Note: the PDK is modified. The flow below ran on ASAP7 with modified .lib files, in which the cells' delays, pin capacitances and power were randomly rescaled. The results are therefore not those of the original ASAP7. The other PDK files (.lef, .gds, wire RC) are unchanged.

==> src/rtl/cpu_pkg.sv <==
// Shared types for the cpu_seq sequencer: opcodes, FSM states, instruction field positions.
// Consumed by cpu_decode and cpu_seq.
package cpu_pkg;

  typedef enum logic [3:0] {
    OPC_NOP  = 4'h0,
    OPC_ADD  = 4'h1,
    OPC_LDI  = 4'h2,
    OPC_JMP  = 4'h3,
    OPC_JZ   = 4'h4,
    OPC_JNZ  = 4'h5,
    OPC_HALT = 4'hF
  } opcode_e;

  typedef enum logic [1:0] {
    ST_FETCH = 2'd0,
    ST_EXEC  = 2'd1,
    ST_HALT  = 2'd2
  } state_e;

  localparam int OPC_MSB = 15;
  localparam int OPC_LSB = 12;
  localparam int RD_MSB  = 11;
  localparam int RD_LSB  = 10;
  localparam int RS1_MSB = 9;
  localparam int RS1_LSB = 8;
  localparam int RS2_MSB = 7;
  localparam int RS2_LSB = 6;
  localparam int IMM_MSB = 7;
  localparam int IMM_LSB = 0;

  // Opcodes 6..E have no defined behaviour.
  function automatic logic opc_illegal(input logic [3:0] opc);
    return (opc >= 4'h6) && (opc <= 4'hE);
  endfunction

endpackage

==> src/rtl/cpu_decode.sv <==
// Purely combinational instruction decoder: splits a 16-bit instruction into
// register fields, imm8 and one-hot opcode class flags.
module cpu_decode
  import cpu_pkg::*;
(
  input  logic [15:0] instr,
  output logic [1:0]  rd,
  output logic [1:0]  rs1,
  output logic [1:0]  rs2,
  output logic [7:0]  imm8,
  output logic        is_add,
  output logic        is_ldi,
  output logic        is_jmp,
  output logic        is_jz,
  output logic        is_jnz,
  output logic        is_halt,
  output logic        is_illegal
);

  logic [3:0] opc_s;

  // field extraction and opcode classification
  always_comb begin
    opc_s      = instr[OPC_MSB:OPC_LSB];
    rd         = instr[RD_MSB:RD_LSB];
    rs1        = instr[RS1_MSB:RS1_LSB];
    rs2        = instr[RS2_MSB:RS2_LSB];
    imm8       = instr[IMM_MSB:IMM_LSB];
    is_add     = 1'b0;
    is_ldi     = 1'b0;
    is_jmp     = 1'b0;
    is_jz      = 1'b0;
    is_jnz     = 1'b0;
    is_halt    = 1'b0;
    is_illegal = 1'b0;
    case (opc_s)
      OPC_ADD:  is_add  = 1'b1;
      OPC_LDI:  is_ldi  = 1'b1;
      OPC_JMP:  is_jmp  = 1'b1;
      OPC_JZ:   is_jz   = 1'b1;
      OPC_JNZ:  is_jnz  = 1'b1;
      OPC_HALT: is_halt = 1'b1;
      default:  is_illegal = opc_illegal(opc_s);
    endcase
  end

endmodule

==> src/rtl/cpu_seq.sv <==
// Fetch/decode/issue sequencer for the 16-bit ADD-only datapath, one instruction in flight.
// Optional macro CPU_SEQ_ILLEGAL_TRAP_EN: illegal opcodes halt the core and raise a sticky illegal_o.
module cpu_seq
  import cpu_pkg::*;
#(
  parameter int                ADDR_W   = 8,
  parameter logic [ADDR_W-1:0] RESET_PC = {ADDR_W{1'b0}},
  parameter int                REG_AW   = 2
) (
  input  logic              clk,
  input  logic              reset_n_i,
  output logic              imem_req_o,
  output logic [ADDR_W-1:0] imem_addr_o,
  input  logic              imem_valid_i,
  input  logic [15:0]       imem_data_i,
  output logic [REG_AW-1:0] rf_raddr1_o,
  output logic [REG_AW-1:0] rf_raddr2_o,
  output logic [REG_AW-1:0] rf_waddr_o,
  output logic              rf_we_o,
  output logic              rf_wsel_o,
  output logic [15:0]       imm_o,
  output logic              alu_op_o,
  input  logic              z_flag_i,
  output logic [ADDR_W-1:0] pc_o,
  output logic              halted_o,
  output logic              illegal_o
);

`ifdef CPU_SEQ_ILLEGAL_TRAP_EN
  localparam logic TRAP_EN = 1'b1;
`else
  localparam logic TRAP_EN = 1'b0;
`endif

  state_e            state_r, state_nx;
  logic [ADDR_W-1:0] pc_r, pc_nx, pc_inc_s, target_s;
  logic [15:0]       ir_r, ir_nx;
  logic              imem_req_s;

  logic [1:0] dec_rd, dec_rs1, dec_rs2;
  logic [7:0] dec_imm8;
  logic       dec_add, dec_ldi, dec_jmp, dec_jz, dec_jnz, dec_halt, dec_illegal;

  cpu_decode u_decode (
    .instr      (ir_r),
    .rd         (dec_rd),
    .rs1        (dec_rs1),
    .rs2        (dec_rs2),
    .imm8       (dec_imm8),
    .is_add     (dec_add),
    .is_ldi     (dec_ldi),
    .is_jmp     (dec_jmp),
    .is_jz      (dec_jz),
    .is_jnz     (dec_jnz),
    .is_halt    (dec_halt),
    .is_illegal (dec_illegal)
  );

  assign pc_inc_s = pc_r + {{(ADDR_W-1){1'b0}}, 1'b1};
  assign target_s = ADDR_W'(dec_imm8);

  // state, PC and instruction register
  always_ff @(posedge clk or negedge reset_n_i) begin
    if (!reset_n_i) begin
      state_r <= ST_FETCH;
      pc_r    <= RESET_PC;
      ir_r    <= 16'h0000;
    end else begin
      state_r <= state_nx;
      pc_r    <= pc_nx;
      ir_r    <= ir_nx;
    end
  end

  // next-state, next-PC and per-state control strobes
  always_comb begin
    state_nx    = state_r;
    pc_nx       = pc_r;
    ir_nx       = ir_r;
    imem_req_s  = 1'b0;
    rf_raddr1_o = {REG_AW{1'b0}};
    rf_raddr2_o = {REG_AW{1'b0}};
    rf_waddr_o  = {REG_AW{1'b0}};
    rf_we_o     = 1'b0;
    rf_wsel_o   = 1'b0;
    imm_o       = 16'h0000;
    alu_op_o    = 1'b0;
    case (state_r)
      ST_FETCH: begin
        imem_req_s = 1'b1;
        if (imem_valid_i) begin
          ir_nx    = imem_data_i;
          state_nx = ST_EXEC;
        end else begin
          ir_nx    = ir_r;
          state_nx = ST_FETCH;
        end
      end
      ST_EXEC: begin
        state_nx = ST_FETCH;
        pc_nx    = pc_inc_s;
        if (dec_add) begin
          alu_op_o    = 1'b1;
          rf_raddr1_o = REG_AW'(dec_rs1);
          rf_raddr2_o = REG_AW'(dec_rs2);
          rf_waddr_o  = REG_AW'(dec_rd);
          rf_we_o     = 1'b1;
        end else if (dec_ldi) begin
          rf_waddr_o = REG_AW'(dec_rd);
          rf_we_o    = 1'b1;
          rf_wsel_o  = 1'b1;
          imm_o      = {8'h00, dec_imm8};
        end else if (dec_jmp) begin
          pc_nx = target_s;
        end else if (dec_jz) begin
          pc_nx = z_flag_i ? target_s : pc_inc_s;
        end else if (dec_jnz) begin
          pc_nx = z_flag_i ? pc_inc_s : target_s;
        end else if (dec_halt || (dec_illegal && TRAP_EN)) begin
          // PC stays on the halting / offending instruction
          state_nx = ST_HALT;
          pc_nx    = pc_r;
        end else begin
          pc_nx = pc_inc_s;
        end
      end
      ST_HALT: state_nx = ST_HALT;
      default: state_nx = ST_FETCH;
    endcase
  end

  // request is gated by reset so it drops the instant reset asserts
  assign imem_req_o  = imem_req_s & reset_n_i;
  assign imem_addr_o = pc_r;
  assign pc_o        = pc_r;
  assign halted_o    = (state_r == ST_HALT);

`ifdef CPU_SEQ_ILLEGAL_TRAP_EN
  logic illegal_r;

  // sticky illegal-opcode flag, cleared only by reset
  always_ff @(posedge clk or negedge reset_n_i) begin
    if (!reset_n_i) begin
      illegal_r <= 1'b0;
    end else if ((state_r == ST_EXEC) && dec_illegal) begin
      illegal_r <= 1'b1;
    end else begin
      illegal_r <= illegal_r;
    end
  end

  assign illegal_o = illegal_r;
`else
  assign illegal_o = 1'b0;
`endif

endmodule

==> config.mk <==
export PLATFORM = asap7
export DESIGN_NAME = cpu_seq
export DESIGN_NICKNAME = d
export VERILOG_FILES = /design/src/rtl/cpu_pkg.sv /design/src/rtl/cpu_decode.sv /design/src/rtl/cpu_seq.sv
export SDC_FILE = /design/constraint.sdc
export NUM_CORES = 1
export LEC_CHECK = 0
export ABC_AREA = 1
export BUFFER_PORTS_ARGS = -buffer_cell BUFx4_ASAP7_75t_R
export CAP_MARGIN = 5
export CORE_MARGIN = 1
export CORE_UTILIZATION = 46
export CORNER = TC
export DETAILED_ROUTE_END_ITERATION = 16
export PLACE_DENSITY_LB_ADDON = 0.08
export REMOVE_ABC_BUFFERS = 1
export SYNTH_ARGS = -nofsm -noshare
export SYNTH_HDL_FRONTEND = slang
export SYNTH_SLANG_ARGS = --single-unit
export TC_NLDM_LIB_FILES = /design/modified/asap7sc7p5t_AO_RVT_TT_nldm_211120.lib /design/modified/asap7sc7p5t_INVBUF_RVT_TT_nldm_220122.lib /design/modified/asap7sc7p5t_OA_RVT_TT_nldm_211120.lib /design/modified/asap7sc7p5t_SIMPLE_RVT_TT_nldm_211120.lib /design/modified/asap7sc7p5t_SEQ_RVT_TT_nldm_220123.lib
==> constraint.sdc <==
# times in ps, capacitances in fF
create_clock -name clk -period 330 [get_ports clk]
set_clock_uncertainty 10 [all_clocks]
set_input_delay 0 -clock clk [delete_from_list [all_inputs] [get_ports clk]]
set_output_delay 0 -clock clk [all_outputs]
set_load 1 [all_outputs]
==> asap7_excerpts/config.mk <==
# Excerpt of asap7/config.mk
# The design's config.mk overrides what is set with ?=.
export DONT_USE_CELLS          = *x1p*_ASAP7* *xp*_ASAP7*
export DONT_USE_CELLS          += SDF* ICG*
export IO_PLACER_H             ?= M4
export IO_PLACER_V             ?= M5
export PLACE_DENSITY ?= 0.60
export MIN_ROUTING_LAYER       ?= M2
export MIN_CLK_ROUTING_LAYER   ?= M4
export MAX_ROUTING_LAYER       ?= M7
==> asap7_excerpts/tech.lef <==
# Excerpt of asap7/lef/asap7_tech_1x_201209.lef
LAYER M1
  TYPE ROUTING ;
  DIRECTION VERTICAL ;
  PITCH 0.036 ;
  WIDTH 0.018 ;
END M1
LAYER M2
  TYPE ROUTING ;
  DIRECTION HORIZONTAL ;
  WIDTH 0.018 ;
  PITCH 0.045 0.036 ;
END M2
LAYER M3
  TYPE ROUTING ;
  DIRECTION VERTICAL ;
  PITCH 0.036 ;
  WIDTH 0.018 ;
END M3
LAYER M4
  TYPE ROUTING ;
  DIRECTION HORIZONTAL ;
  PITCH 0.048 ;
  WIDTH 0.024 ;
END M4
LAYER M5
  TYPE ROUTING ;
  DIRECTION VERTICAL ;
  PITCH 0.048 ;
  WIDTH 0.024 ;
END M5
LAYER M6
  TYPE ROUTING ;
  DIRECTION HORIZONTAL ;
  PITCH 0.064 ;
  WIDTH 0.032 ;
END M6
LAYER M7
  TYPE ROUTING ;
  DIRECTION VERTICAL ;
  PITCH 0.064 ;
  WIDTH 0.032 ;
  TYPE ROUTING ;
  DIRECTION VERTICAL ;
END M7
# Excerpt of asap7/lef/asap7sc7p5t_28_R_1x_220121a.lef
SITE asap7sc7p5t
  CLASS CORE ;
  SIZE 0.054 BY 0.270 ;
END asap7sc7p5t
==> asap7_excerpts/setRC.tcl <==
# Excerpt of asap7/setRC.tcl
# Resistance in kohm and capacitance in fF, per um of wire. Final timing uses extracted values instead.
set_layer_rc -layer M2 -resistance 4.62311E-02 -capacitance 1.84542E-01
set_layer_rc -layer M3 -resistance 3.63251E-02 -capacitance 1.53955E-01
set_layer_rc -layer M4 -resistance 2.03083E-02 -capacitance 1.89434E-01
set_layer_rc -layer M5 -resistance 1.93005E-02 -capacitance 1.71593E-01
set_layer_rc -layer M6 -resistance 1.18619E-02 -capacitance 1.76146E-01
set_layer_rc -layer M7 -resistance 1.25311E-02 -capacitance 1.47030E-01
set_wire_rc -signal -resistance 3.23151E-02 -capacitance 1.73323E-01
set_wire_rc -clock -resistance 5.13971E-02 -capacitance 1.44549E-01
==> asap7_excerpts/modified/cells.lib <==
/* Modified .lib (not the original ASAP7 values) */
/* An excerpt, not the whole library; the values are the modified ones that the flow read. It holds,
   for a selection of cell families, the type with the most total area after synthesis of run 1.
   Some cells of the worst setup path after synthesis of run 1 are included. Some of that path's
   arcs have their delay table, with only the index points near the path's slews and loads. Of an
   arc's conditions, only those that set its delay on the path are kept. Further tables are
   examples, with their first few index points only. Units and nominal conditions, the same in each
   file, are given once. Everything else is left out. */
/* /design/modified/asap7sc7p5t_AO_RVT_TT_nldm_211120.lib (modified) */
library (asap7sc7p5t_AO_RVT_TT_nldm_211120) {
  delay_model : table_lookup;
  capacitive_load_unit (1,ff);
  leakage_power_unit : "1pW";
  time_unit : "1ps";
  voltage_unit : "1V";
  input_threshold_pct_fall : 50;
  input_threshold_pct_rise : 50;
  nom_voltage : 0.7;
  output_threshold_pct_fall : 50;
  output_threshold_pct_rise : 50;
  slew_lower_threshold_pct_fall : 10;
  slew_lower_threshold_pct_rise : 10;
  slew_upper_threshold_pct_fall : 90;
  slew_upper_threshold_pct_rise : 90;
  lu_table_template (delay_template_7x7_x1) {
    variable_1 : input_net_transition;
    variable_2 : total_output_net_capacitance;
  }
  cell (AO21x2_ASAP7_75t_R) {
    area : 0.10206;
    leakage_power () {
      value : 114.202;
    }
    pin (Y) {
      direction : output;
      function : "(A1 * A2) + (B)";
      timing () {
        related_pin : "A1";
        timing_sense : positive_unate;
        timing_type : combinational;
        cell_rise (delay_template_7x7_x1) {
          index_1 ("5, 10, 20");
          index_2 ("1.44, 2.88, 5.76");
          values ( \
            "26.7751, 31.6061, 39.9935", \
            "28.2877, 33.1102, 41.4986", \
            "31.2284, 36.0268, 44.406" \
          );
        }
      }
    }
    pin (A1) {
      direction : input;
      capacitance : 0.678734;
    }
    pin (A2) {
      direction : input;
      capacitance : 0.697596;
    }
    pin (B) {
      direction : input;
      capacitance : 0.698384;
    }
  }
}
/* /design/modified/asap7sc7p5t_INVBUF_RVT_TT_nldm_220122.lib (modified) */
library (asap7sc7p5t_INVBUF_RVT_TT_nldm_211120) {
  lu_table_template (delay_template_7x7_x1) {
    variable_1 : input_net_transition;
    variable_2 : total_output_net_capacitance;
  }
  cell (BUFx12f_ASAP7_75t_R) {
    area : 0.26244;
    pin (Y) {
      direction : output;
      function : "A";
      timing () {
        related_pin : "A";
        timing_sense : positive_unate;
        timing_type : combinational;
        cell_fall (delay_template_7x7_x1) {
          index_1 ("20, 40");
          index_2 ("11.52, 23.04");
          values ( \
            "27.8176, 32.3759", \
            "34.8289, 39.5132" \
          );
        }
      }
    }
    pin (A) {
      direction : input;
      capacitance : 3.30346;
    }
  }
  cell (BUFx2_ASAP7_75t_R) {
    area : 0.0729;
    leakage_power () {
      value : 76.3986;
    }
    pin (Y) {
      direction : output;
      function : "A";
    }
    pin (A) {
      direction : input;
      capacitance : 0.753333;
    }
  }
  cell (INVx1_ASAP7_75t_R) {
    area : 0.04374;
    leakage_power () {
      value : 33.2532;
    }
    pin (Y) {
      direction : output;
      function : "!A";
    }
    pin (A) {
      direction : input;
      capacitance : 0.644725;
    }
  }
  cell (INVx3_ASAP7_75t_R) {
    area : 0.0729;
    pin (Y) {
      direction : output;
      function : "!A";
      timing () {
        related_pin : "A";
        timing_sense : negative_unate;
        timing_type : combinational;
        cell_fall (delay_template_7x7_x1) {
          index_1 ("20, 40");
          index_2 ("1.44, 2.88");
          values ( \
            "9.97942, 13.0755", \
            "12.9729, 17.2813" \
          );
        }
      }
    }
    pin (A) {
      direction : input;
      capacitance : 1.83753;
    }
  }
  cell (INVx8_ASAP7_75t_R) {
    area : 0.1458;
    pin (Y) {
      direction : output;
      function : "!A";
      timing () {
        related_pin : "A";
        timing_sense : negative_unate;
        timing_type : combinational;
        cell_rise (delay_template_7x7_x1) {
          index_1 ("5, 10, 20");
          index_2 ("5.76, 11.52");
          values ( \
            "8.13247, 11.6967", \
            "10.2988, 13.8441", \
            "13.5505, 18.1345" \
          );
        }
      }
    }
    pin (A) {
      direction : input;
      capacitance : 4.79499;
    }
  }
}
/* /design/modified/asap7sc7p5t_OA_RVT_TT_nldm_211120.lib (modified) */
library (asap7sc7p5t_OA_RVT_TT_nldm_211120) {
  lu_table_template (delay_template_7x7_x1) {
    variable_1 : input_net_transition;
    variable_2 : total_output_net_capacitance;
  }
  power_lut_template (power_template_7x7_x1) {
    variable_1 : input_transition_time;
    variable_2 : total_output_net_capacitance;
  }
  cell (OAI21x1_ASAP7_75t_R) {
    area : 0.11664;
    leakage_power () {
      value : 127.477;
    }
    pin (Y) {
      direction : output;
      function : "(!A1 * !A2) + (!B)";
      timing () {
        related_pin : "B";
        timing_sense : negative_unate;
        timing_type : combinational;
        when : "(!A1 * A2)";
        cell_fall (delay_template_7x7_x1) {
          index_1 ("5, 10, 20");
          index_2 ("1.44, 2.88, 5.76, 11.52");
          values ( \
            "7.90012, 11.0746, 17.3398, 29.8588", \
            "9.0307, 12.2374, 18.5622, 30.9787", \
            "11.4048, 14.7235, 20.9499, 33.5044" \
          );
        }
      }
      internal_power () {
        related_pin : "B";
        when : "(!A1 * A2)";
        rise_power (power_template_7x7_x1) {
          index_1 ("5, 10, 20");
          index_2 ("0.72, 1.44");
          values ( \
            "0.261812, 0.264624", \
            "0.254186, 0.259279", \
            "0.250872, 0.252361" \
          );
        }
      }
    }
    pin (A1) {
      direction : input;
      capacitance : 1.17914;
    }
    pin (A2) {
      direction : input;
      capacitance : 1.00965;
    }
    pin (B) {
      direction : input;
      capacitance : 1.32573;
    }
  }
}
/* /design/modified/asap7sc7p5t_SIMPLE_RVT_TT_nldm_211120.lib (modified) */
library (asap7sc7p5t_SIMPLE_RVT_TT_nldm_211120) {
  lu_table_template (delay_template_7x7_x1) {
    variable_1 : input_net_transition;
    variable_2 : total_output_net_capacitance;
  }
  power_lut_template (power_template_7x7_x1) {
    variable_1 : input_transition_time;
    variable_2 : total_output_net_capacitance;
  }
  cell (AND3x1_ASAP7_75t_R) {
    area : 0.08748;
    leakage_power () {
      value : 109.828;
    }
    pin (Y) {
      direction : output;
      function : "(A * B * C)";
      timing () {
        related_pin : "A";
        timing_sense : positive_unate;
        timing_type : combinational;
        cell_rise (delay_template_7x7_x1) {
          index_1 ("5, 10");
          index_2 ("0.72, 1.44");
          values ( \
            "24.5316, 28.7679", \
            "25.9829, 30.2721" \
          );
        }
      }
    }
    pin (A) {
      direction : input;
      capacitance : 0.807964;
    }
    pin (B) {
      direction : input;
      capacitance : 0.757631;
    }
    pin (C) {
      direction : input;
      capacitance : 0.756637;
    }
  }
  cell (NAND2x1_ASAP7_75t_R) {
    area : 0.08748;
    leakage_power () {
      value : 83.0243;
    }
    pin (Y) {
      direction : output;
      function : "(!A) + (!B)";
      timing () {
        related_pin : "B";
        timing_sense : negative_unate;
        timing_type : combinational;
        cell_rise (delay_template_7x7_x1) {
          index_1 ("5, 10, 20");
          index_2 ("0.72, 1.44");
          values ( \
            "6.14587, 8.3823", \
            "7.41826, 9.61308", \
            "9.71513, 12.2493" \
          );
        }
      }
    }
    pin (A) {
      direction : input;
      capacitance : 1.0892;
    }
    pin (B) {
      direction : input;
      capacitance : 1.08936;
    }
  }
  cell (NOR2x1_ASAP7_75t_R) {
    area : 0.08748;
    leakage_power () {
      value : 69.7534;
    }
    pin (Y) {
      direction : output;
      function : "(!A * !B)";
      timing () {
        related_pin : "A";
        timing_sense : negative_unate;
        timing_type : combinational;
        cell_rise (delay_template_7x7_x1) {
          index_1 ("5, 10, 20");
          index_2 ("0.72, 1.44, 2.88");
          values ( \
            "7.12204, 9.27502, 13.5164", \
            "8.27587, 10.4459, 14.7093", \
            "10.1078, 12.5224, 16.8088" \
          );
        }
      }
      internal_power () {
        related_pin : "B";
        rise_power (power_template_7x7_x1) {
          index_1 ("5, 10");
          index_2 ("0.72, 1.44, 2.88");
          values ( \
            "0.223519, 0.2279, 0.231048", \
            "0.216433, 0.223173, 0.225043" \
          );
        }
      }
    }
    pin (A) {
      direction : input;
      capacitance : 1.50204;
    }
    pin (B) {
      direction : input;
      capacitance : 1.52577;
    }
  }
  cell (TIEHIx1_ASAP7_75t_R) {
    area : 0.04374;
    leakage_power () {
      value : 0.806686;
    }
    pin (H) {
      direction : output;
      function : "1";
    }
  }
  cell (XOR2x2_ASAP7_75t_R) {
    area : 0.16038;
    leakage_power () {
      value : 153.149;
    }
    pin (Y) {
      direction : output;
      function : "(A * !B) + (!A * B)";
      timing () {
        related_pin : "A";
        timing_sense : positive_unate;
        timing_type : combinational;
        when : "!B";
        cell_rise (delay_template_7x7_x1) {
          index_1 ("5, 10, 20");
          index_2 ("1.44, 2.88, 5.76");
          values ( \
            "19.0378, 22.2665, 27.8", \
            "20.0348, 23.2613, 28.7947", \
            "21.8833, 25.0948, 30.6089" \
          );
        }
      }
    }
    pin (A) {
      direction : input;
      capacitance : 0.90242;
    }
    pin (B) {
      direction : input;
      capacitance : 0.95259;
    }
  }
}
/* /design/modified/asap7sc7p5t_SEQ_RVT_TT_nldm_220123.lib (modified) */
library (asap7sc7p5t_SEQ_RVT_TT_nldm_220123) {
  lu_table_template (delay_template_7x7) {
    variable_1 : input_net_transition;
    variable_2 : total_output_net_capacitance;
  }
  power_lut_template (passive_power_template_7x1) {
    variable_1 : input_transition_time;
  }
  cell (DFFASRHQNx1_ASAP7_75t_R) {
    area : 0.37908;
    leakage_power () {
      value : 152.934;
    }
    pin (QN) {
      direction : output;
      function : "IQN";
      timing () {
        related_pin : "CLK";
        timing_sense : non_unate;
        timing_type : rising_edge;
        cell_fall (delay_template_7x7) {
          index_1 ("5, 10, 20");
          index_2 ("2.88, 5.76, 11.52");
          values ( \
            "90.7417, 108.871, 138.051", \
            "93.0763, 111.206, 140.392", \
            "97.6134, 115.746, 144.935" \
          );
        }
      }
    }
    pin (CLK) {
      direction : input;
      capacitance : 0.523076;
      internal_power () {
        when : "(!D * !RESETN * !SETN * !QN)";
        rise_power (passive_power_template_7x1) {
          index_1 ("5, 10, 20");
          values ( \
            "0.285705, 0.282596, 0.277374" \
          );
        }
      }
    }
    pin (D) {
      direction : input;
      capacitance : 0.634697;
    }
    pin (RESETN) {
      direction : input;
      capacitance : 0.835963;
    }
    pin (SETN) {
      direction : input;
      capacitance : 1.21978;
    }
    ff (IQN,IQNN) {
      clear : "!SETN";
      clocked_on : "CLK";
      next_state : "!D";
      preset : "!RESETN";
    }
  }
}
(results with the modified .lib)
### Cells and area after synthesis of run 1, for the excerpt's cell types

Instances and area
* DFFASRHQNx1: number 26, area 9.856 um^2
* NOR2x1: number 28, area 2.449 um^2
* OAI21x1: number 13, area 1.516 um^2
* BUFx2: number 17, area 1.239 um^2
* AND3x1: number 13, area 1.137 um^2
* BUFx12f: number 4, area 1.050 um^2
* AO21x2: number 10, area 1.021 um^2
* INVx1: number 22, area 0.962 um^2
* NAND2x1: number 9, area 0.787 um^2
* XOR2x2: number 3, area 0.481 um^2
* INVx8: number 1, area 0.146 um^2
* INVx3: number 1, area 0.073 um^2
* TIEHIx1: number 1, area 0.044 um^2
* types not in the excerpt (17): number 40, area 4.607 um^2
* total: number 188, area 25.369 um^2

### Cell delays on the worst setup path before layout of run 1

OpenSTA, ideal clock, no wires.

* path type: reg-to-reg
* clock arrival at the launching flip-flop: 0.0 ps

Arcs
* DFFASRHQNx1: pins CLK -> QN, edges rise -> fall, slew at the input 0.0 ps, fanout 4, load 6.36 fF, cell delay 109.6 ps
* NAND2x2: pins A -> Y, edges fall -> rise, slew at the input 81.2 ps, fanout 2, load 4.63 fF, cell delay 29.6 ps
* INVx3: pins A -> Y, edges rise -> fall, slew at the input 32.0 ps, fanout 3, load 2.66 fF, cell delay 15.0 ps
* NAND2x1: pins B -> Y, edges fall -> rise, slew at the input 16.1 ps, fanout 1, load 1.32 fF, cell delay 10.8 ps
* OAI21x1: pins B -> Y, edges rise -> fall, slew at the input 16.0 ps, fanout 1, load 3.30 fF, cell delay 14.6 ps
* BUFx12f: pins A -> Y, edges fall -> fall, slew at the input 20.2 ps, fanout 9, load 14.56 fF, cell delay 29.1 ps
* INVx8: pins A -> Y, edges fall -> rise, slew at the input 16.5 ps, fanout 9, load 8.17 fF, cell delay 14.2 ps
* OA21x2: pins A1 -> Y, edges rise -> rise, slew at the input 16.5 ps, fanout 1, load 1.32 fF, cell delay 18.6 ps
* OAI21x1: pins B -> Y, edges rise -> fall, slew at the input 9.3 ps, fanout 1, load 2.24 fF, cell delay 10.7 ps
* NAND2x2: pins B -> Y, edges fall -> rise, slew at the input 15.4 ps, fanout 1, load 0.63 fF, cell delay 7.4 ps

* arrival: 259.5 ps
* required time: 294.5 ps
* setup slack: 34.9 ps

(results with the modified .lib)
==> qor.csv, run 1 <==
stage,metric,value,unit
outcome,outcome,finished with violations,
outcome,failed_checks,setup timing,
floorplan,fp-row-count,27,
pwr,leakagePower,20.5,nW
sta,rsz0062_at_grt,true,
clock_network,cts_sinks,26,
sta,tns,-52.8,ps
cells_and_area,n_antenna_cell,0,
sta,worst_hold_slack,4.48,ps
drt,dr.pass1.iters,2,
cells_and_area,regArea,9.86,um^2
yosys,synth_area_leaders,"DFFASRHQNx1 39%, NOR2x1 9.7%, OAI21x1 6.0%",
yosys,syn-cell-area,25.4,um^2
floorplan,die_w,9.43,um
sta,finalSetupViolations,12,
setup_path,critical-path-max-stage-delay,107,ps
setup_path,r2r_cells,9,
hold_path,min_path_cells,5,
place,dp_cells,309,
drt,drtIter0Drc,18,
drt,m2_length,197,um
drt,routed_wl,553,um
drt,via_per_inst,5.46,
setup_path,cp_top_family,flip-flops,
cells_and_area,layout_commonest_cell,BUFx2,
setup_path,path_class,flip-flop to output pin,
yosys,synth_area_leader_cell,DFFASRHQNx1,
floorplan,start_util,0.470,
yosys,avgSynthCellArea,0.135,um^2
floorplan,core,53.9,um^2
setup_path,r2r_slack,10,ps
floorplan,io-pin-count,64,
setup_path,rr_endpoint,imem_addr_o[1],
drt,vias,2104,
yosys,ys_async_sr_fraction,1.00,
hold_path,worstHoldStart,imem_data_i[12],
setup_path,endpoint_kind,output pin,
clock_network,clockBufferDepth,2,
hold_path,hold_path_class,input port to flip-flop,
cells_and_area,nets,352,
place,dpl.hpwl,363,um
setup_path,path_max_fanout,6,
cells_and_area,layout_common_cells,"59 x BUFx2, 39 x BUFx4, 26 x NOR2x1, 26 x DFFASRHQNx1, 26 x TIEHIx1",
clock_network,cts_buffers,3,
grt,grt_pass1_vias,2056,
clock_network,ctsRootBufferMaster,BUFx2,
place,finalWeightedCongestion,0.533,
yosys,yosysSeqAreaShare,0.389,
drt,wl_m4,42,um
cells_and_area,fin_area,38.2,um^2
clock_network,clk_pin_slew,61,ps
cells_and_area,layout-drive-gt1-share,0.523,
setup_path,crit_path_top_delay_cell,DFFASRHQNx1,
place,post_dp_cell_area,31.5,um^2
sta,max_freq,2980,MHz
grt,gr-total-overflow,0,
pwr,peakVddDrop,2.78,mV
sta,period_share,1.02,
drt,top_layer,M5,
pwr,power.density,12500,nW/um^2
cells_and_area,nFillCells,296,
drt,drt.antenna.violating_nets,0,
cells_and_area,multi_input_area,12.1,um^2
sta,setup_slack,-6.04,ps
yosys,ys_warn_count,1,
drt,wl_per_cell,1.44,um
cells_and_area,area_delta_synth_final,50.7,%
setup_path,crit_path_cell_trace,"INVx2, AND2x4, INVx6, NOR2x2, AND3x1, BUFx4f",
yosys,syn-instance-count,188,
setup_path,cp_data_required_time,320,ps
drt,drc_errors,0,
sta,hold_viol,0,
setup_path,path_buf_inv,3,
sta,tightest_slew,148,ps
yosys,synthFlopType,DFFASRHQNx1,
yosys,yosysTopAreaCellShare,0.389,
clock_network,insertion_delay,67,ps
yosys,synth_seq_cells,26,
place,io_buffers,54,
clock_network,cts_tree,done,
clock_network,htree_levels,1,
hold_path,min_to,ir_r[12],
sta,period_needed,336,ps
sta,slew_violations,0,
setup_path,critPathLaunchType,flip-flop,
yosys,synthDistinctLibCells,30,
grt,track_usage,0.0771,
setup_path,rr_startpoint,ir_r[13],
setup_path,arrival,326,ps
flow_run,max_cap_viol_count,0,
grt,grt_max_degree,34,
floorplan,die_h,9.43,um
cells_and_area,instances_no_fill,385,
floorplan,die_area,88.8,um^2
grt,grt_pass1_wl,885,um
sta,slew_headroom,0.539,
drt,wl_m3,285,um
final cells by class:
class                      instances  area share
tie                               35      0.0400
inverter                          28      0.0393
tap                               54      0.0412
clock inverter                     1     0.00191
clock buffer                       3     0.00572
sequential                        26       0.258
multi-input combinational        111       0.316
timing repair buffer             127       0.299
worst min-delay path, stage by stage:
cell and delay (ps):
BUFx2 18, BUFx4 28, BUFx2 22, AO21x1 27
BUFx2 22
stage by stage:
stage / power, mW / utilization / worst slack [ps]
2_1_floorplan: 0.303 / - / 24.4
3_3_place_gp: 0.390 / 0.584 / 37.4
3_5_place_dp: 0.391 / 0.584 / 32.1
4_1_cts: 0.472 / 0.697 / -5.00
5_1_grt: 0.493 / 0.709 / -16.8
6_report: 0.477 / 0.709 / -6.04
state kept, by name (all words and copies together), names as in the netlist:
register / count
imem_addr_o: 8
state_r: 2
ir_r: 16
cell families (layout without fill, tap and decap cells):
group	Yosys count	count (layout)	synth area share
and+or+nand+nor	64	67	0.249
buffers and inverters	52	159	0.164
AOI/OAI and AO/OA	41	41	0.176
DFF	26	26	0.389
xor gates and xnor gates	3	3	0.0190
other	2	35	0.00345
how the worst max path moves through the flow:
| stage | startpoint | to | slack [ps] | depth (start not counted) |
|---|---|---|---|---|
| 2_1_floorplan | ir_r[15] | imem_addr_o[7] | 24 | 8 |
| 3_3_place_gp | state_r[1] | ir_r[4] | 37 | 2 |
| 3_5_place_dp | state_r[1] | ir_r[3] | 32 | 2 |
| 4_1_cts | state_r[0] | rf_raddr1_o[0] | -5 | 6 |
| 5_1_grt | state_r[0] | imm_o[5] | -17 | 6 |
| 6_report | state_r[0] | imm_o[5] | -6 | 6 |
cells in the mapped netlist, drive strengths merged (2+ instances only):
cell and number:
DFFASRHQN 26, NAND2 11, AND3 16, OAI22 3
XOR2 3, AND2 3, INV 28, OA21 6
OAI21 13, NAND3 2, NOR2 31, AO21 17
BUF 24
layer usage:
metal	up-vias	GRT usage
M7	-	0
M6	0	0
M5	0	0.0321
M4	40	0.0275
M3	102	0.158
M2	1134	0.157
M1	828	-
where the power goes:
part	switching (mW)	internal, mW	total, mW
clock network	0.0332	0.0124	0.0455
logic	0.133	0.145	0.277
registers	0.0317	0.122	0.154
total	0.198	0.279	0.477
timing repair:
action,in CTS,in global routing
cloned,1,2
endpoints found under the setup margin,17,21
hold buffers,56,0
resized for setup,18,10
setup buffers,12,1
endpoints found under the hold margin,49,0
pin swaps,13,7
(Power assumes the default switching activity.)
==> inputs of run 2 (changes only) <==
Settings changed: PLACE_DENSITY_LB_ADDON 0.08 to 0.3.
(results with the modified .lib)
==> qor.csv, run 2 (synthesis gave the netlist of run 1 again) <==
stage,metric,value,unit,change
outcome,outcome,finished with violations,,unchanged
outcome,failed_checks,setup timing,,unchanged
place,dp_cells,309,,unchanged
sta,slew_headroom,0.547,,was 0.539
setup_path,r2r_cells,8,,was 9
setup_path,path_buf_inv,3,,unchanged
setup_path,cp_top_family,flip-flops,,unchanged
setup_path,path_max_fanout,6,,unchanged
cells_and_area,fin_area,38.3,um^2,was 38.2 um^2
floorplan,io-pin-count,64,,unchanged
floorplan,die_h,9.43,um,unchanged
sta,finalSetupViolations,14,,was 12
setup_path,r2r_slack,8,ps,was 10 ps
clock_network,clockBufferDepth,2,,unchanged
cells_and_area,nets,352,,unchanged
clock_network,ctsRootBufferMaster,BUFx2,,unchanged
grt,grt_max_degree,34,,unchanged
floorplan,start_util,0.470,,unchanged
setup_path,path_class,flip-flop to output pin,,unchanged
drt,wl_m3,277,um,was 285 um
sta,tightest_slew,145,ps,was 148 ps
cells_and_area,layout-drive-gt1-share,0.520,,was 0.523
sta,slew_violations,0,,unchanged
setup_path,crit_path_cell_trace,"INVx2, AND2x4, INVx6, NOR2x2, AND3x1, BUFx4f",,unchanged
grt,gr-total-overflow,0,,unchanged
clock_network,htree_levels,1,,unchanged
drt,via_per_inst,5.48,,was 5.46
pwr,leakagePower,20.6,nW,was 20.5 nW
cells_and_area,regMostFlops,ir_r,,unchanged
place,post_dp_cell_area,31.5,um^2,unchanged
setup_path,rr_startpoint,ir_r[13],,unchanged
setup_path,arrival,326,ps,about the same
hold_path,min_path_cells,5,,unchanged
cells_and_area,n_antenna_cell,0,,unchanged
cells_and_area,multi_input_area,11.9,um^2,was 12.1 um^2
floorplan,fp-row-count,27,,unchanged
setup_path,rr_endpoint,imem_addr_o[1],,unchanged
grt,track_usage,0.0708,,was 0.0771
setup_path,crit_path_top_delay_cell,DFFASRHQNx1,,unchanged
place,io_buffers,54,,unchanged
clock_network,insertion_delay,65,ps,was 67 ps
drt,drt.antenna.violating_nets,0,,unchanged
cells_and_area,instances_no_fill,385,,unchanged
cells_and_area,layout_commonest_cell,BUFx2,,unchanged
hold_path,worstHoldStart,imem_data_i[2],,was imem_data_i[12]
cells_and_area,regArea,9.86,um^2,unchanged
clock_network,cts_buffers,3,,unchanged
cells_and_area,nFillCells,285,,was 296
hold_path,min_to,ir_r[2],,was ir_r[12]
drt,wl_per_cell,1.41,um,was 1.44 um
sta,max_freq,2970,MHz,was 2980 MHz
floorplan,core,53.9,um^2,unchanged
flow_run,max_cap_viol_count,0,,unchanged
setup_path,endpoint_kind,output pin,,unchanged
cells_and_area,largest_reg_flops,16,,unchanged
drt,drc_errors,0,,unchanged
clock_network,clk_pin_slew,57,ps,was 61 ps
hold_path,hold_path_class,input port to flip-flop,,unchanged
grt,grt_pass1_wl,819,um,was 885 um
setup_path,critical-path-max-stage-delay,106,ps,was 107 ps
place,dpl.hpwl,350,um,was 363 um
drt,routed_wl,541,um,was 553 um
grt,grt_pass1_vias,1979,,"was 2,056"
sta,period_needed,336,ps,about the same
sta,rsz0062_at_grt,true,,unchanged
setup_path,critPathLaunchType,flip-flop,,unchanged
clock_network,cts_tree,done,,unchanged
drt,m2_length,181,um,was 197 um
sta,hold_viol,0,,unchanged
cells_and_area,layout_common_cells,"59 x BUFx2, 39 x BUFx4, 27 x NOR2x1",,"was 59 x BUFx2, 39 x BUFx4, 26 x NOR2x1, 26 x DFFASRHQNx1, 26 x TIEHIx1"
sta,setup_slack,-6.37,ps,was -6.04 ps
place,pre_cts_ws,35.6,ps,was 32.1 ps
sta,period_share,1.02,,about the same
floorplan,die_area,88.8,um^2,unchanged
floorplan,die_w,9.43,um,unchanged
clock_network,cts_sinks,26,,unchanged
setup_path,cp_data_required_time,320,ps,about the same
sta,worst_hold_slack,4.81,ps,was 4.48 ps
place,finalWeightedCongestion,0.512,,was 0.533
drt,wl_m4,52,um,was 42 um
drt,vias,2108,,"was 2,104"
pwr,peakVddDrop,2.74,mV,was 2.78 mV
cells_and_area,area_delta_synth_final,50.9,%,was 50.7%
drt,dr.pass1.iters,2,,unchanged
drt,drtIter0Drc,36,,was 18
pwr,power.density,12700,nW/um^2,"was 12,500 nW/um^2"
[run 2: cell count changes in the layout (fill, tap and decap cells not counted), sizes merged]
cell  delta
BUF      +2
INV      -1
NOR2     -1
[run 2: cell type report]
class / instances / area share
flip-flops and latches: 26 / 0.258
repair buffers: 128 / 0.301
clock buffers: 4 / 0.0103
multi-input cells: 110 / 0.310
well taps: 54 / 0.0411
inverters: 28 / 0.0396
tie cells: 35 / 0.0400
[run 2: layer usage]
| metal | vias to the layer above | global-route usage | share of wire |
|---|---|---|---|
| M6 | 0 | 0 | 0 |
| M7 | - | 0 | 0 |
| M1 | 827 | - | - |
| M2 | 1102 | 0.145 | 0.33 |
| M5 | 0 | 0.0287 | 0.052 |
| M4 | 43 | 0.0252 | 0.096 |
| M3 | 136 | 0.145 | 0.51 |
[run 2: how the worst max path moves through the flow]
stage,start,endpoint,slack [ps],cells after the start
6_report,state_r[0],rf_raddr1_o[1],-6,6
5_1_grt,state_r[0],rf_raddr1_o[1],-14,6
4_1_cts,state_r[0],imm_o[0],0.2,6
3_5_place_dp,ir_r[14],imem_addr_o[1],36,7
3_3_place_gp,ir_r[14],imem_addr_o[1],34,7
2_1_floorplan,ir_r[15],imem_addr_o[7],24,8
[run 2: tightest hold or removal path, stage by stage]
cell and delay (ps):
BUFx2 17, BUFx4 28, BUFx2 21, AO21x1 26, BUFx2 22
[run 2: repair_timing]
action / in CTS / in global routing
pin swaps: 9 / 8
setup buffers: 11 / 3
hold buffers: 55 / 1
setup endpoints to repair: 17 / 20
hold endpoints to repair: 49 / 1
gates cloned: 1 / 1
resized for setup: 11 / 17
[run 2: where the power goes]
part | internal (mW) | leakage, nW | switching (mW)
registers | 0.122 | 2.36 | 0.0319
clock network | 0.0226 | 0.248 | 0.0320
logic | 0.147 | 18.0 | 0.132
[run 2: stage by stage]
| stage | utilization | total power [mW] | setup TNS, ps |
|---|---|---|---|
| final | 0.710 | 0.488 | -33.7 |
| after detailed placement | 0.584 | 0.390 | 0 |
| after global placement | 0.584 | 0.388 | 0 |
| after CTS | 0.695 | 0.480 | 0 |
| after global routing | 0.710 | 0.503 | -148 |
| after floorplan | - | 0.303 | 0 |
==> inputs of run 3 (changes only) <==
Clock period 330 ps to 380 ps, I/O delays scaled along.
(results with the modified .lib)
==> qor.csv, run 3 (synthesis gave the netlist of run 1 again) <==
stage,metric,value,unit,change
drt,routed_wl,491,um,was 541 um
sta,tightest_slew,146,ps,was 145 ps
cells_and_area,final_util,0.661,,was 0.710
grt,grt_max_degree,34,,unchanged
setup_path,crit_path_top_delay_cell,DFFASRHQNx1,,unchanged
setup_path,arrival,358,ps,was 326 ps
setup_path,path_class,flip-flop to output pin,,unchanged
setup_path,cp_top_family,flip-flops,,unchanged
hold_path,min_to,imem_addr_o[3],,was ir_r[2]
setup_path,cp-startpoint,ir_r[13],,was state_r[0]
sta,rsz0062_at_grt,false,,was true
clock_network,insertion_delay,63,ps,was 65 ps
sta,hold_viol,0,,unchanged
setup_path,path_buf_inv,3,,unchanged
place,finalWeightedCongestion,0.517,,was 0.512
pwr,pwr-share-clk,0.117,,was 0.112
pwr,intPower,239,uW,was 292 uW
floorplan,io-pin-count,64,,unchanged
floorplan,core,53.9,um^2,unchanged
hold_path,hold_path_class,input port to flip-flop,,unchanged
pwr,peakVddDrop,2.47,mV,was 2.74 mV
floorplan,die_w,9.43,um,unchanged
hold_path,min_path_cells,6,,was 5
clock_network,ctsRootBufferMaster,BUFx2,,unchanged
pwr,power.density,11200,nW/um^2,"was 12,700 nW/um^2"
clock_network,clk_pin_slew,55,ps,was 57 ps
cells_and_area,instances_no_fill,365,,was 385
pwr,power,399,uW,was 488 uW
clock_network,cts_sinks,26,,unchanged
setup_path,cp_data_required_time,370,ps,was 320 ps
grt,grt_pass1_wl,833,um,was 819 um
clock_network,cts_resized,0,,was 11
setup_path,critical-path-max-stage-delay,132,ps,was 106 ps
sta,tns,0,ps,was -33.7 ps
cells_and_area,n_antenna_cell,0,,unchanged
clock_network,htree_levels,1,,unchanged
drt,wl_per_cell,1.35,um,was 1.41 um
pwr,leakagePower,18.2,nW,was 20.6 nW
pwr,swShare,0.401,,about the same
sta,period_needed,368,ps,
clock_network,cts_tree,done,,unchanged
cells_and_area,regMostFlops,ir_r,,unchanged
hold_path,worstHoldStart,z_flag_i,,was imem_data_i[2]
grt,gr-total-overflow,0,,unchanged
outcome,outcome,"finished, final reports clean",,was finished with violations
sta,period_share,0.970,,
cells_and_area,nFillCells,312,,was 285
cells_and_area,layout_common_cells,"58 x BUFx2, 54 x BUFx4, 28 x NOR2x1",,"was 59 x BUFx2, 39 x BUFx4, 27 x NOR2x1"
floorplan,start_util,0.470,,unchanged
sta,slew_headroom,0.544,,was 0.547
pwr,power.switching,160,uW,was 195 uW
floorplan,die_h,9.43,um,unchanged
setup_path,critPathLaunchType,flip-flop,,unchanged
drt,drtIter0Drc,22,,was 36
drt,drt.antenna.violating_nets,0,,unchanged
setup_path,endpoint_kind,output pin,,unchanged
sta,slew_violations,0,,unchanged
setup_path,path_max_fanout,5,,was 6
sta,worst_hold_slack,3.13,ps,was 4.81 ps
place,dp_cells,305,,was 309
setup_path,rr_startpoint,state_r[1],,was ir_r[13]
setup_path,r2r_cells,3,,was 8
cells_and_area,nets,332,,was 352
setup_path,r2r_slack,45,ps,was 8 ps
sta,finalSetupViolations,0,,was 14
floorplan,fp-row-count,27,,unchanged
pwr,power_frac_seq,0.344,,was 0.316
cells_and_area,layout-drive-gt1-share,0.486,,was 0.520
setup_path,crit_path_cell_trace,"INVx1, NOR2x1, AND3x2, NOR2x2, INVx2, BUFx4",,"was INVx2, AND2x4, INVx6, NOR2x2, AND3x1, BUFx4f"
setup_path,rr_endpoint,ir_r[6],,was imem_addr_o[1]
grt,grt_pass1_vias,1997,,"was 1,979"
sta,max_freq,2710,MHz,
clock_network,cts_buffers,3,,unchanged
flow_run,max_cap_viol_count,0,,unchanged
drt,vias,1950,,"was 2,108"
grt,track_usage,0.0732,,was 0.0708
floorplan,die_area,88.8,um^2,unchanged
drt,via_per_inst,5.34,,was 5.48
cells_and_area,layout_commonest_cell,BUFx2,,unchanged
place,dpl.hpwl,358,um,was 350 um
clock_network,clockBufferDepth,2,,unchanged
drt,drc_errors,0,,unchanged
pwr,p_comb_frac,0.539,,was 0.572
cells_and_area,largest_reg_flops,16,,unchanged
drt,dr.pass1.iters,4,,was 2
cells_and_area,area_delta_synth_final,40.6,%,was 50.9%
place,io_buffers,54,,unchanged
-- run 3: routing by layer --
metal / GRT usage / routed length (um) / vias to the layer above
M7: 0 / 0 / -
M6: 0 / 0 / 0
M5: 0.0341 / 32 / 0
M4: 0.0224 / 39 / 43
M3: 0.155 / 247 / 113
M2: 0.143 / 171 / 1010
M1: - / - / 784
-- run 3: worst min-delay path, delay by kind of cell --
family                    cells  cell delay (ps)
xor gates and xnor gates      1               20
AOI/OAI and AO/OA             2               34
buffers and inverters         2               42
and+or+nand+nor               1               14
-- run 3: power by group through the flow --
| stage | clock network, mW | registers, mW | logic, mW |
|---|---|---|---|
| 2_1_floorplan | 0 | 0.138 | 0.125 |
| 3_3_place_gp | 0 | 0.141 | 0.194 |
| 3_5_place_dp | 0 | 0.141 | 0.195 |
| 4_1_cts | 0.0477 | 0.138 | 0.215 |
| 5_1_grt | 0.0500 | 0.139 | 0.225 |
| 6_report | 0.0466 | 0.137 | 0.215 |
-- run 3: how the worst max path moves through the flow --
stage,endpoint,slack [ps],depth (start not counted)
CTS,rf_we_o,8,6
floorplan,imem_addr_o[7],74,8
global route,rf_waddr_o[0],2,6
detailed placement,imem_addr_o[7],64,8
finish,rf_we_o,12,6
global placement,imem_addr_o[7],66,8
-- run 3: stage by stage --
step	setup WS, ps	instance area, um^2
global placement	66.2	31.2
CTS	7.86	35.5
global route	2.11	35.7
detailed placement	63.6	31.2
finish	11.6	35.7
floorplan	74.4	24.1
-- run 3: what timing repair did --
action,CTS,global route
hold buffers,54,1
setup buffers,0,1
endpoints found under the hold margin,48,1
setup endpoints to repair,0,3
-- run 3: cell type report --
class,count,area [um^2],area share
tap,54,1.57,0.0442
sequential,26,9.86,0.276
timing repair buffer,110,9.61,0.269
clock buffer,4,0.394,0.0110
inverter,28,1.44,0.0405
tie,35,1.53,0.0429
multi-input combinational,108,11.3,0.316
